### src/rtl/uart_transmit_fsm.sv
// UART transmit serialiser. It sends a start bit, 5-8 data bits LSB first, an optional parity bit
// and 1 or 2 stop bits, and it can hold the line low for a break. Bit timing comes from bit_edge.
module uart_transmit_fsm #(
    parameter int unsigned DATA_WIDTH = 8
) (
    input  logic                  pclk,
    input  logic                  preset,
    input  logic                  utten,
    input  logic                  bit_edge,
    input  logic                  tx_valid,
    input  logic [DATA_WIDTH-1:0] tx_data,
    output logic                  tx_ready,
    input  logic [1:0]            wls,
    input  logic                  pen,
    input  logic                  eps,
    input  logic                  stb,
    input  logic                  tx_break,
    output logic                  uart_txd,
    output logic                  tx_busy,
    output logic                  tx_done
);

    localparam int unsigned CNT_W = $clog2(DATA_WIDTH + 1);

    typedef enum logic [2:0] {
        S_IDLE   = 3'd0,
        S_START  = 3'd1,
        S_DATA   = 3'd2,
        S_PARITY = 3'd3,
        S_STOP   = 3'd4,
        S_BREAK  = 3'd5
    } state_t;

    state_t                r_state;
    logic [DATA_WIDTH-1:0] r_shift;
    logic [CNT_W-1:0]      r_bit_cnt;
    logic [CNT_W-1:0]      r_word_len;
    logic                  r_pen;
    logic                  r_stb;
    logic                  r_parity;
    logic                  r_stop_cnt;
    logic                  r_txd;
    logic                  r_done;

    logic [CNT_W-1:0]      w_word_len;
    logic [DATA_WIDTH-1:0] w_mask;
    logic [DATA_WIDTH-1:0] w_data_masked;
    logic                  w_parity;
    logic                  w_last_stop;
    logic                  w_accept;

    // Word length decode and the mask of the bits that belong to the character
    always_comb begin
        w_word_len = CNT_W'(5) + CNT_W'(wls);
        w_mask     = '0;
        for (int i = 0; i < int'(DATA_WIDTH); i++) begin
            w_mask[i] = (CNT_W'(i) < w_word_len);
        end
        w_data_masked = tx_data & w_mask;
    end

    // The parity bit is computed when the character is accepted, so only the bit needs storing
    assign w_parity    = eps ? (^w_data_masked) : ~(^w_data_masked);
    assign w_last_stop = (r_state == S_STOP) && (r_stop_cnt == r_stb);
    assign w_accept    = bit_edge & utten & tx_valid & ~tx_break & ~preset
                       & ((r_state == S_IDLE) | w_last_stop);

    always_ff @(posedge pclk) begin
        if (preset) begin
            r_state    <= S_IDLE;
            r_shift    <= '0;
            r_bit_cnt  <= '0;
            r_word_len <= '0;
            r_pen      <= 1'b0;
            r_stb      <= 1'b0;
            r_parity   <= 1'b0;
            r_stop_cnt <= 1'b0;
            r_txd      <= 1'b1;
            r_done     <= 1'b0;
        end else begin
            r_done <= 1'b0;
            if (bit_edge) begin
                case (r_state)
                    S_IDLE: begin
                        if (tx_break) begin
                            r_state <= S_BREAK;
                            r_txd   <= 1'b0;
                        end else begin
                            r_txd   <= 1'b1;
                        end
                    end
                    S_START: begin
                        r_state   <= S_DATA;
                        r_txd     <= r_shift[0];
                        r_shift   <= r_shift >> 1;
                        r_bit_cnt <= CNT_W'(1);
                    end
                    S_DATA: begin
                        if (r_bit_cnt == r_word_len) begin
                            if (r_pen) begin
                                r_state <= S_PARITY;
                                r_txd   <= r_parity;
                            end else begin
                                r_state    <= S_STOP;
                                r_txd      <= 1'b1;
                                r_stop_cnt <= 1'b0;
                            end
                        end else begin
                            r_txd     <= r_shift[0];
                            r_shift   <= r_shift >> 1;
                            r_bit_cnt <= r_bit_cnt + CNT_W'(1);
                        end
                    end
                    S_PARITY: begin
                        r_state    <= S_STOP;
                        r_txd      <= 1'b1;
                        r_stop_cnt <= 1'b0;
                    end
                    S_STOP: begin
                        if (w_last_stop) begin
                            r_done <= 1'b1;
                            if (tx_break) begin
                                r_state <= S_BREAK;
                                r_txd   <= 1'b0;
                            end else begin
                                r_state <= S_IDLE;
                                r_txd   <= 1'b1;
                            end
                        end else begin
                            r_stop_cnt <= 1'b1;
                            r_txd      <= 1'b1;
                        end
                    end
                    S_BREAK: begin
                        if (tx_break) begin
                            r_txd <= 1'b0;
                        end else begin
                            r_state <= S_IDLE;
                            r_txd   <= 1'b1;
                        end
                    end
                    default: begin
                        r_state <= S_IDLE;
                        r_txd   <= 1'b1;
                    end
                endcase

                // Acceptance overrides the idle/stop outcome above: load and go straight to START
                if (w_accept) begin
                    r_state    <= S_START;
                    r_txd      <= 1'b0;
                    r_shift    <= w_data_masked;
                    r_word_len <= w_word_len;
                    r_pen      <= pen;
                    r_stb      <= stb;
                    r_parity   <= w_parity;
                    r_bit_cnt  <= '0;
                    r_stop_cnt <= 1'b0;
                end
            end
        end
    end

    assign tx_ready = w_accept;
    assign uart_txd = r_txd;
    assign tx_busy  = (r_state != S_IDLE);
    assign tx_done  = r_done;

endmodule

### config.mk
export PLATFORM = asap7
export DESIGN_NAME = uart_transmit_fsm
export DESIGN_NICKNAME = d
export VERILOG_FILES = /design/src/rtl/uart_transmit_fsm.sv
export SDC_FILE = /design/constraint.sdc
export NUM_CORES = 1
export LEC_CHECK = 0
export BUFFER_PORTS_ARGS = -buffer_cell BUFx3_ASAP7_75t_R
export CORE_MARGIN = 1
export CORE_UTILIZATION = 44
export CORNER = BC
export DETAILED_ROUTE_END_ITERATION = 8
export PLACE_DENSITY_LB_ADDON = 0.15
export SLEW_MARGIN = 0
export SYNTH_ARGS = -nofsm -noshare
export SYNTH_HDL_FRONTEND = slang
export SYNTH_SLANG_ARGS = --single-unit
### constraint.sdc
# times in ps, capacitances in fF
create_clock -name pclk -period 210 [get_ports pclk]
set_input_delay 31.5 -clock pclk [delete_from_list [all_inputs] [get_ports pclk]]
set_output_delay 31.5 -clock pclk [all_outputs]
set_load 1 [all_outputs]
# After elaboration in Yosys (flattened, before gate mapping)
# Index checks and enable logic that the tools add are counted.
# W data, S select, Z words.
[classes] n_addsub=2 magnitude_cmp=8 n_eq_ne=14 mux=27 n_bitwise=12 reduce_logical=12
[op_table] op="$mux W3" count=7
[op_table] op="$ne A3 B3 Y1 const B" count=7
[op_table] op="$pmux W3 S6" count=1
[op_table] op="$lt A3 B4 Y1 const A" count=4
[op_table] op="$mux W8" count=2
[op_table] op="$pmux W8 S2" count=1
[op_table] op="$mux W1" count=11
[op_table] op="$reduce_and A5 Y1" count=2
[op_table] op="$and A8 B8 Y8" count=1
[op_table] op="$lt A1 B4 Y1 const A" count=2
[op_table] op="$lt A2 B4 Y1 const A" count=2
[op_table] op="$mux W4" count=2
[op_table] op="$pmux W4 S2" count=1
[op_table] op="$reduce_xor A8 Y1" count=1
[op_table] op="$eq A3 B2 Y1 const B" count=2
[op_table] op="$eq A3 B3 Y1 const B" count=2
[op_table] op="$reduce_bool A3 Y1" count=2
[op_table] op="$and A1 B1 Y1" count=5
[op_table] op="$not A1 Y1" count=5
[op_table] op="$add A3 B2 Y4 const A" count=1
[op_table] op="$add A4 B1 Y4 const B" count=1
[op_table] op="$eq A4 B4 Y1" count=1
[op_table] op="$pmux W1 S4" count=1
[op_table] op="$reduce_bool A4 Y1" count=1
[op_table] op="10 further kinds" count=10
[word_totals] reg_bits=25 in_bits=19 wordCells=85

# Logic depth before layout (Yosys ltp)
# Gate-level depths: netlist of run 1.
[depth] depth_word=7 mapped_depth=8 mapped_depth_nobuf=6

# Least setup slack after synthesis of run 1
# OpenSTA, ideal clock, no wires.
[synth_path] path_kind="register to register" startpoint="register r_bit_cnt[1]" endpoint="register r_shift[0]" setup_time_ps=15.2 t_arrival_ps=184.1 required_time_ps=194.8 setup_slack_ps=10.7 path_stages_with_launch=7 n_path_buf=1 cell_sequence="DFFHQNx1 -> XNOR2x2 -> AND4x2 -> BUFx6f -> AOI21x1 -> NAND2x1 -> OA211x2"
[synth_via] elab_chain_cells=3
[synth_lines] item="from (decl)" line_no="36" text="logic [CNT_W-1:0] r_bit_cnt;"
[synth_lines] item="from (signal assigned)" line_no="111" text="r_bit_cnt <= r_bit_cnt + CNT_W'(1);"
[synth_lines] item="$eq A4 B4 Y1" line_no="99" text="if (r_bit_cnt == r_word_len) begin"
[synth_lines] item="$ne A3 B3 Y1 (no line)"
[synth_lines] item="$reduce_and A3 Y1 (no line)"
[synth_lines] item="to (signal assigned)" line_no="95" text="r_shift <= r_shift >> 1;"
[synth_lines] item="to (signal assigned)" line_no="110" text="r_shift <= r_shift >> 1;"
[synth_lines] item="to (signal assigned)" line_no="152" text="r_shift <= w_data_masked;"
[synth_lines] item="to (decl)" line_no="35" text="logic [DATA_WIDTH-1:0] r_shift;"
# Every way passes these cells.
# A chain may end at the register's enable or synchronous reset.

# Final worst setup path of run 1
[layout_path] startpoint="register r_stb" endpoint="output tx_ready"
[layout_via] elab_chain_cells=4
[layout_lines] item="from (decl)" line_no="39" text="logic r_stb;"
[layout_lines] item="from (signal assigned)" line_no="155" text="r_stb <= stb;"
[layout_lines] item="$eq A1 B1 Y1" line_no="64" text="assign w_last_stop = (r_state == S_STOP) && (r_stop_cnt == r_stb);"
[layout_lines] item="$logic_and A1 B1 Y1" line_no="64"
[layout_lines] item="$or A1 B1 Y1" line_no="66" text="& ((r_state == S_IDLE) | w_last_stop);"
[layout_lines] item="$and A1 B1 Y1" line_no="66"
[layout_lines] item="to (decl)" line_no="12" text="output logic tx_ready,"
# Every way passes these cells.

==> results of run 1 <==
## registers in the layout (all words and copies together) (netlist names)
signal / cells
r_bit_cnt: 4
r_parity: 1
r_pen: 1
r_shift: 8
r_state: 3
r_stb: 1
r_stop_cnt: 1
r_word_len: 4
tx_done: 1
uart_txd: 1
## logic make-up after synthesis
family / count (synthesis) / synth area share [%]
flops: 25 / 30.5
compound gates: 64 / 29.3
xor+xnor: 14 / 9.47
simple gates: 52 / 21.5
buf+inv: 35 / 9.16
## layout by cell type (no fill, tap or decap), types with 2 or more instances in the layout
cell	instances
OR3x1	9
AOI22x1	2
BUFx2	4
OR4x1	2
OAI21x1	6
DFFHQNx1	24
AOI21x1	2
XOR2x2	3
AND4x1	3
OA211x2	15
NOR2x1	2
NAND2x1	6
AND2x2	4
NOR3x1	2
AOI211x1	3
NAND2x2	2
OR2x2	3
AND5x1	2
AND3x1	11
AO21x1	19
XNOR2x2	10
OA21x2	14
INVx1	23
BUFx3	37
OR5x1	3
## final timing paths
kind                                   start                         end  slack, ps
setup reg to reg          r_stb$_SDFFE_PP0P_   r_bit_cnt[3]$_SDFFE_PP0P_          7
hold reg to reg   r_word_len[2]$_SDFFE_PP0P_  r_word_len[2]$_SDFFE_PP0P_         47
setup / recovery          r_stb$_SDFFE_PP0P_                    tx_ready          6
hold / removal                    tx_data[7]     r_shift[7]$_SDFFE_PP0P_          2
## area by class of cell
type / count / area (um^2) / share of cell area, %
tap: 52 / 1.52 / 5.41
inverter: 25 / 1.14 / 4.05
multi-input combinational: 130 / 14.4 / 51.5
clock inverter: 1 / 0.117 / 0.416
clock buffer: 3 / 0.219 / 0.780
timing repair buffer: 38 / 3.31 / 11.8
sequential: 25 / 7.30 / 26.0
## metal layers
layer | up-vias | track usage [%] | routed length (um)
M1 | 735 | - | -
M2 | 993 | 15.2 | 189
M3 | 104 | 14.8 | 246
M4 | 13 | 2.72 | 44
M5 | 0 | 1.17 | 9
M6 | 0 | 0 | 0
M7 | - | 0 | 0
## metrics by stage
| step | total power [mW] | util [%] | hold WS (ps) |
|---|---|---|---|
| 2_1_floorplan | 0.449 | - | 26.8 |
| 3_3_place_gp | 0.482 | 53.3 | 43.3 |
| 3_5_place_dp | 0.484 | 53.3 | 44.0 |
| 4_1_cts | 0.575 | 54.7 | 1.55 |
| 5_1_grt | 0.593 | 54.8 | 0.252 |
| 6_report | 0.577 | 54.8 | 2.15 |
## power groups by stage
| stage | clock network [mW] | registers, mW | logic, mW |
|---|---|---|---|
| 2_1_floorplan | 0 | 0.230 | 0.219 |
| 4_1_cts | 0.0927 | 0.228 | 0.255 |
| 3_5_place_dp | 0 | 0.234 | 0.250 |
| 5_1_grt | 0.0963 | 0.229 | 0.268 |
| 6_report | 0.0913 | 0.228 | 0.258 |
| 3_3_place_gp | 0 | 0.234 | 0.248 |
## repair_timing
| action | CTS | global route |
|---|---|---|
| hold endpoints to repair | 1 | 0 |
| setup buffers | 3 | 0 |
| hold buffers | 1 | 0 |
| resized for setup | 2 | 1 |
| setup endpoints to repair | 1 | 7 |
| pin swaps | 1 | 0 |
==> impl_metrics.py, run 1 <==
metrics = {
    "synthesis": {
        "synthCells": 190,
        "synth_top_area_share_pct": 30.5,
        "synth_top_flop_cell": "DFFHQNx1",
        "async_reset_ff_share_pct": 0,
        "yosysWarningCount": 1,
        "synth_nets": 209,
        "synth-seq-cells": 25,
        "synth_cell_types": 34,
        "yosysTopAreaCell": "DFFHQNx1",
        "netlist_area_um2": 23.9,
        "synth.most_common_cell": "DFFHQNx1",
        "ys_seq_area_share_pct": 30.5,
        "yosys-top-cells-count": "DFFHQNx1, INVx1, AO21x1, OA211x2, OA21x2",
        "synth.avg_cell_area_um2": 0.126,
        "synth_area_leaders": "DFFHQNx1, OA211x2, AO21x1",
    },
    "floorplanning": {
        "initial_utilization_pct": 46.6,
        "floorplan.rows": 26,
        "pin_count": 23,
        "die-area_um2": 87.7,
        "die_width_um": 9.37,
        "die_h_um": 9.37,
        "core-area_um2": 51.2,
    },
    "timing": {
        "layout_setup_ws_ps": 5.53,
        "hold_viol_final": 0,
        "setup_tns_ps": 0,
        "fmax_mhz": 4890,
        "min_period_over_period_pct": 97.4,
        "skew_ps": 3.41,
        "fin_crit_ps": 204,
        "timing.final.setup_violations": 0,
        "relSlewSlack_pct": 84.4,
        "drv_slew": 0,
        "rsz0062_at_grt": "false",
        "tightest_slew_ps": 50.0,
    },
    "worst_setup_path": {
        "crit_type": "register to output pin",
        "endpoint_kind": "output pin",
        "cp_num_cells": 5,
        "cp.arrival_ps": 173,
        "path_max_fanout": 4,
        "cpPeakStageDelay_ps": 47,
        "cp.required_ps": 179,
        "cp_top_family": "flip-flops",
        "start_kind": "register",
        "worst-path-buf-inv": 2,
        "path_cells": "XNOR2x2, OA21x2, NAND2x2, INVx3, BUFx3",
        "slowest_stage": "DFFHQNx1",
        "r2r_cells": 7,
    },
    "pwr": {
        "power_density_mw_per_mm2": 20600,
        "p_comb_share_pct": 44.7,
        "clkPwrFrac_pct": 15.8,
        "power_frac_seq_pct": 39.4,
        "p_sw_share_pct": 35.7,
        "p_int_uw": 371,
        "ir_worst_vdd_mv": 4.53,
        "p_leak_nw": 19.1,
        "switchingPower_uw": 206,
    },
    "global_route": {
        "first_global_vias": 1783,
        "gr-total-overflow": 0,
        "grt_usage_pct": 7.04,
        "grt_max_degree": 22,
        "grt_pass1_wl_um": 804,
    },
    "placed_design": {
        "dp_hpwl_um": 368,
        "numPortBuffers": 22,
        "dp_cells": 266,
        "dp_slack_ps": 16.2,
        "dpl-instance-area_um2": 27.3,
        "gp_congestion": 0.597,
    },
    "cts": {
        "clk_pin_slew_worst_paths_ps": 37,
        "cts-root-buf": "BUFx2",
        "clock_path_buffers": 2,
        "cts_tree": "done",
        "cts_max_level": 1,
        "cts_made_buffers": 3,
        "clk_latency_ps": 40,
        "cts_sinks": 25,
    },
    "final_layout": {
        "nNetsFinal": 242,
        "drive_gt1_share_pct": 44.6,
        "stdcell_area_um2": 28.1,
        "n_antenna_cell": 0,
        "area_delta_synth_final_pct": 17.5,
        "stdcell_count": 274,
        "filler_cell_count": 276,
    },
    "routing": {
        "vias_per_cell": 6.73,
        "dr.pass1.iters": 3,
        "vias": 1845,
        "drt_iter0_drc": 31,
        "routed_wl_um": 489,
        "ant_nets": 0,
        "wl_per_cell_um": 1.78,
        "drc": 0,
    },
    "min_path": {
        "hold_path_class": "primary input to register",
        "whs_path_depth": 2,
    },
    "job": {
        "cap_violations": 0,
    },
    "status": {
        "status": "finished, final reports clean",
    },
}
(Power assumes the default switching activity.)
==> run 2: changes to the inputs <==
==> constraint.sdc (replaced) <==
# times in ps, capacitances in fF
create_clock -name pclk -period 260 [get_ports pclk]
set_input_delay 39 -clock pclk [delete_from_list [all_inputs] [get_ports pclk]]
set_output_delay 39 -clock pclk [all_outputs]
set_load 1 [all_outputs]
==> run 2 against run 1 <==
  * Global-route usage shrank 0.67 points
  * Register-to-register slack gained 35 ps
  * Clock skew grew 0.40 ps
  * Non-clock buffer count shrank 13
  * Final cell count shrank 4.7%
  * First-iteration DRC count grew 6.5%
  * Combinational power shrank 29%
  * Sequential cell count is the same
  * Utilization shrank 2.4 points
  * Via count shrank 4.5%
  * Highest routed layer unchanged
==> impl_metrics.py, run 2 (same netlist as run 1, synthesis figures left out) <==
metrics = {
    "status": {
        "status": "finished, final reports clean",
    },
    "timing": {
        "holdWs_ps": 6.37,
        "timing.final.setup_violations": 0,
        "fin_crit_ps": 242,
        "skew_ps": 3.81,
        "hold_viol_final": 0,
        "fmax_mhz": 4140,
        "drv_slew": 0,
        "tightest_slew_ps": 70.5,
        "min_period_over_period_pct": 92.9,
        "rsz0062_at_grt": "false",
        "relSlewSlack_pct": 78.0,
        "setup_tns_ps": 0,
    },
    "worst_setup_path": {
        "start_kind": "register",
        "path_max_fanout": 10,
        "cp.required_ps": 221,
        "endpoint_kind": "output pin",
        "cp.arrival_ps": 203,
        "crit_type": "register to output pin",
    },
    "routing": {
        "top_layer_used": "M5",
        "wl_per_cell_um": 1.72,
        "wl_m4_um": 41,
        "wl_m3_um": 220,
        "vias": 1762,
        "drt_iter0_drc": 33,
        "drc": 0,
        "vias_per_cell": 6.75,
        "m2Wirelength_um": 178,
        "dr.pass1.iters": 2,
        "ant_nets": 0,
        "routed_wl_um": 449,
    },
    "global_route": {
        "gr-total-overflow": 0,
        "grt_usage_pct": 6.37,
        "grt_pass1_wl_um": 730,
        "grt_max_degree": 22,
        "first_global_vias": 1660,
    },
    "floorplanning": {
        "initial_utilization_pct": 46.6,
        "die_width_um": 9.37,
        "core-area_um2": 51.2,
        "floorplan.rows": 26,
        "pin_count": 23,
        "die_h_um": 9.37,
        "die-area_um2": 87.7,
    },
    "pwr": {
        "ir_worst_vdd_mv": 3.59,
        "power_density_mw_per_mm2": 16500,
        "p_leak_nw": 17.7,
        "finalPower_uw": 442,
    },
    "final_layout": {
        "area_delta_synth_final_pct": 12.5,
        "fin_util_pct": 52.5,
        "n_antenna_cell": 0,
        "largest_reg_flops": 8,
        "final_cell_mix": "BUFx3, DFFHQNx1, INVx1",
        "filler_cell_count": 272,
        "drive_gt1_share_pct": 40.2,
        "regMostFlops": "r_shift",
        "nNetsFinal": 229,
        "top_regs": "r_shift (8), r_bit_cnt (4), r_word_len (4)",
    },
    "cts": {
        "cts-root-buf": "BUFx2",
        "cts_tree": "done",
        "clock_path_buffers": 2,
        "cts_sinks": 25,
        "clk_pin_slew_worst_paths_ps": 37,
        "cts_made_buffers": 3,
        "post-cts-setup-buffers": 0,
        "clk_latency_ps": 39,
        "hold_buffers": 0,
        "post_cts_resized": 0,
        "cts_max_level": 1,
    },
    "placed_design": {
        "dp_hpwl_um": 339,
        "numPortBuffers": 22,
        "gp_congestion": 0.547,
    },
    "min_path": {
        "hold_path_class": "primary input to register",
    },
    "job": {
        "cap_violations": 0,
    },
}
-- run 2: cell type report --
type                       count  area [um^2]  share of cell area (%)
clock inverter                 1        0.117                   0.435
timing repair buffer          25         2.19                    8.15
inverter                      25         1.12                    4.18
multi-input combinational    130         14.4                    53.6
sequential                    25         7.29                    27.2
tap                           52         1.52                    5.65
clock buffer                   3        0.219                   0.815
-- run 2: final timing paths --
kind,start,endpoint,slack (ps),cells after the start
worst max register to register,r_bit_cnt[1]$_SDFFE_PP0P_,r_shift[2]$_SDFFE_PP0P_,42,5
worst max-delay path,r_state[0]$_SDFFE_PP0P_,tx_ready,18,5
worst min register to register,r_word_len[2]$_SDFFE_PP0P_,r_word_len[2]$_SDFFE_PP0P_,46,1
worst min-delay path,preset,r_word_len[2]$_SDFFE_PP0P_,6,2
-- run 2: worst max-delay path, cell delays in order (launching register included) --
cell and delay, ps:
DFFHQNx1 61, AND2x4 27, OA21x2 23, NAND2x2 14, INVx2 17, BUFx3 18
-- run 2: metrics by stage --
| stage | setup slack, ps | instance area (um^2) | cells |
|---|---|---|---|
| finish | 18.4 | 26.8 | 261 |
| global route | 13.8 | 26.8 | 261 |
| CTS | 19.8 | 26.8 | 261 |
| detailed placement | 41.4 | 26.5 | 257 |
| global placement | 45.9 | 26.5 | 257 |
| floorplan | 60.7 | 23.9 | 190 |
-- run 2: power breakdown --
group	switching, mW	leakage [nW]	internal (mW)
sequential	0.0157	4.07	0.170
combinational	0.0897	13.4	0.0935
clock	0.0528	0.228	0.0201
total	0.158	17.7	0.284
-- run 2: metal layers --
metal,vias up,global-route usage (%)
M5,0,1.42
M4,16,2.34
M2,953,14.5
M6,0,0
M3,84,12.6
M7,-,0
M1,709,-
==> run 3: changes to the inputs <==
--- a/config.mk
+++ b/config.mk
@@ -10,6 +10,7 @@
 export CORE_UTILIZATION = 44
 export CORNER = BC
 export DETAILED_ROUTE_END_ITERATION = 8
+export MAX_ROUTING_LAYER = M5
 export PLACE_DENSITY_LB_ADDON = 0.15
 export SLEW_MARGIN = 0
 export SYNTH_ARGS = -nofsm -noshare
==> run 3 against run 2 <==
  * Critical path depth unchanged
  * Sequential share of layout area shrank 0.32 points
  * Via count down 1.2%
  * Register-to-register slack is essentially flat
  * First-iteration DRC count shrank 42%
  * Highest routed layer unchanged
==> impl_metrics.py, run 3 (same netlist as run 1, synthesis figures left out) <==
metrics = {
    "cts": {
        "clock_path_buffers": 2,
        "hold_buffers": 0,
        "post-cts-setup-buffers": 0,
        "cts_made_buffers": 3,
        "post_cts_resized": 0,
        "cts-root-buf": "BUFx2",
        "cts_sinks": 25,
        "clk_latency_ps": 39,
        "cts_max_level": 1,
        "cts_tree": "done",
        "clk_pin_slew_worst_paths_ps": 35,
    },
    "global_route": {
        "grt_pass1_wl_um": 748,
        "grt_max_degree": 22,
        "first_global_vias": 1646,
        "grt_usage_pct": 8.56,
        "gr-total-overflow": 0,
    },
    "final_layout": {
        "drive_gt1_share_pct": 40.2,
        "n_antenna_cell": 0,
        "fin_util_pct": 53.1,
        "largest_reg_flops": 8,
        "area_delta_synth_final_pct": 13.8,
        "nNetsFinal": 229,
        "final_cell_mix": "BUFx3, DFFHQNx1, INVx1",
        "stdcell_area_um2": 27.2,
        "regMostFlops": "r_shift",
        "top_regs": "r_shift (8), r_bit_cnt (4), r_word_len (4)",
    },
    "worst_setup_path": {
        "start_kind": "register",
        "path_max_fanout": 10,
        "cp.required_ps": 221,
        "r2r-end": "r_shift[5]$_SDFFE_PP0P_",
        "r2r-start": "r_state[0]$_SDFFE_PP0P_",
        "reg2reg_slack_ps": 42,
        "r2r_cells": 5,
        "endpoint_kind": "output pin",
        "crit_type": "register to output pin",
        "cp.arrival_ps": 202,
    },
    "placed_design": {
        "numPortBuffers": 22,
        "gp_congestion": 0.592,
        "dpl-instance-area_um2": 26.5,
        "dp_slack_ps": 43.0,
        "dp_hpwl_um": 340,
    },
    "timing": {
        "hold_viol_final": 0,
        "timing.final.setup_violations": 0,
        "layout_setup_ws_ps": 18.7,
        "fin_crit_ps": 241,
        "relSlewSlack_pct": 78.2,
        "min_period_over_period_pct": 92.8,
        "rsz0062_at_grt": "false",
        "skew_ps": 3.97,
        "fmax_mhz": 4140,
        "drv_slew": 0,
        "tightest_slew_ps": 69.8,
        "setup_tns_ps": 0,
    },
    "routing": {
        "vias_per_cell": 6.67,
        "ant_nets": 0,
        "routed_wl_um": 452,
        "drt_iter0_drc": 19,
        "vias": 1741,
        "drc": 0,
        "dr.pass1.iters": 4,
        "wl_per_cell_um": 1.73,
    },
    "floorplanning": {
        "die_h_um": 9.37,
        "die-area_um2": 87.7,
        "floorplan.rows": 26,
        "pin_count": 23,
        "initial_utilization_pct": 46.6,
        "die_width_um": 9.37,
        "core-area_um2": 51.2,
    },
    "status": {
        "status": "finished, final reports clean",
    },
    "min_path": {
        "hold_path_end": "r_word_len[2]$_SDFFE_PP0P_",
        "whs_path_depth": 2,
        "hold_path_class": "primary input to register",
        "min_from": "preset",
    },
    "pwr": {
        "ir_worst_vdd_mv": 3.74,
        "p_leak_nw": 18.0,
        "power_density_mw_per_mm2": 17900,
    },
    "job": {
        "cap_violations": 0,
    },
}
## run 3: worst max path at each step
| stage | slack, ps | from | cells past startpoint | to |
|---|---|---|---|---|
| after detailed placement | 43 | tx_break | 6 | r_shift[7]$_SDFFE_PP0P_ |
| final | 19 | r_state[0]$_SDFFE_PP0P_ | 5 | tx_ready |
| after global routing | 14 | r_state[0]$_SDFFE_PP0P_ | 5 | tx_ready |
| after floorplan | 61 | r_bit_cnt[1]$_SDFFE_PP0P_ | 6 | r_shift[0]$_SDFFE_PP0P_ |
| after CTS | 20 | r_state[0]$_SDFFE_PP0P_ | 5 | tx_ready |
| after global placement | 46 | tx_break | 6 | r_shift[7]$_SDFFE_PP0P_ |
## run 3: worst max-delay path, cell delays in order, from the launching register on
cell	delay [ps]
DFFHQNx1	61
AND2x4	27
OA21x2	24
NAND2x2	14
INVx2	17
BUFx3	18
## run 3: routing by layer
layer / GRT usage [%] / vias to the layer above / wire [um]
M7: - / - / 0
M4: 1.69 / 10 / 32
M3: 12.6 / 86 / 217
M2: 16.2 / 936 / 195
M1: - / 709 / -
M6: - / 0 / 0
M5: 1.27 / 0 / 6
## run 3: layout make-up
type                    instances  area (um^2)
fillers                       267         24.0
multi-input cells             130         14.4
flip-flops and latches         25         7.29
repair buffers                 25         2.19
well taps                      52         1.52
inverters                      25         1.12
clock buffers                   4        0.656
## run 3: metrics by stage
stage | total power, mW | cells | hold slack [ps]
detailed placement | 0.375 | 257 | 43.0
CTS | 0.488 | 261 | 6.56
global placement | 0.373 | 257 | 43.5
global route | 0.500 | 261 | 4.70
finish | 0.487 | 261 | 7.06
floorplan | 0.363 | 190 | 34.3
## run 3: power breakdown
| group | switching [mW] | internal (mW) |
|---|---|---|
| clock network | 0.0502 | 0.0673 |
| registers | 0.0159 | 0.170 |
| logic | 0.0899 | 0.0935 |
| total | 0.156 | 0.331 |
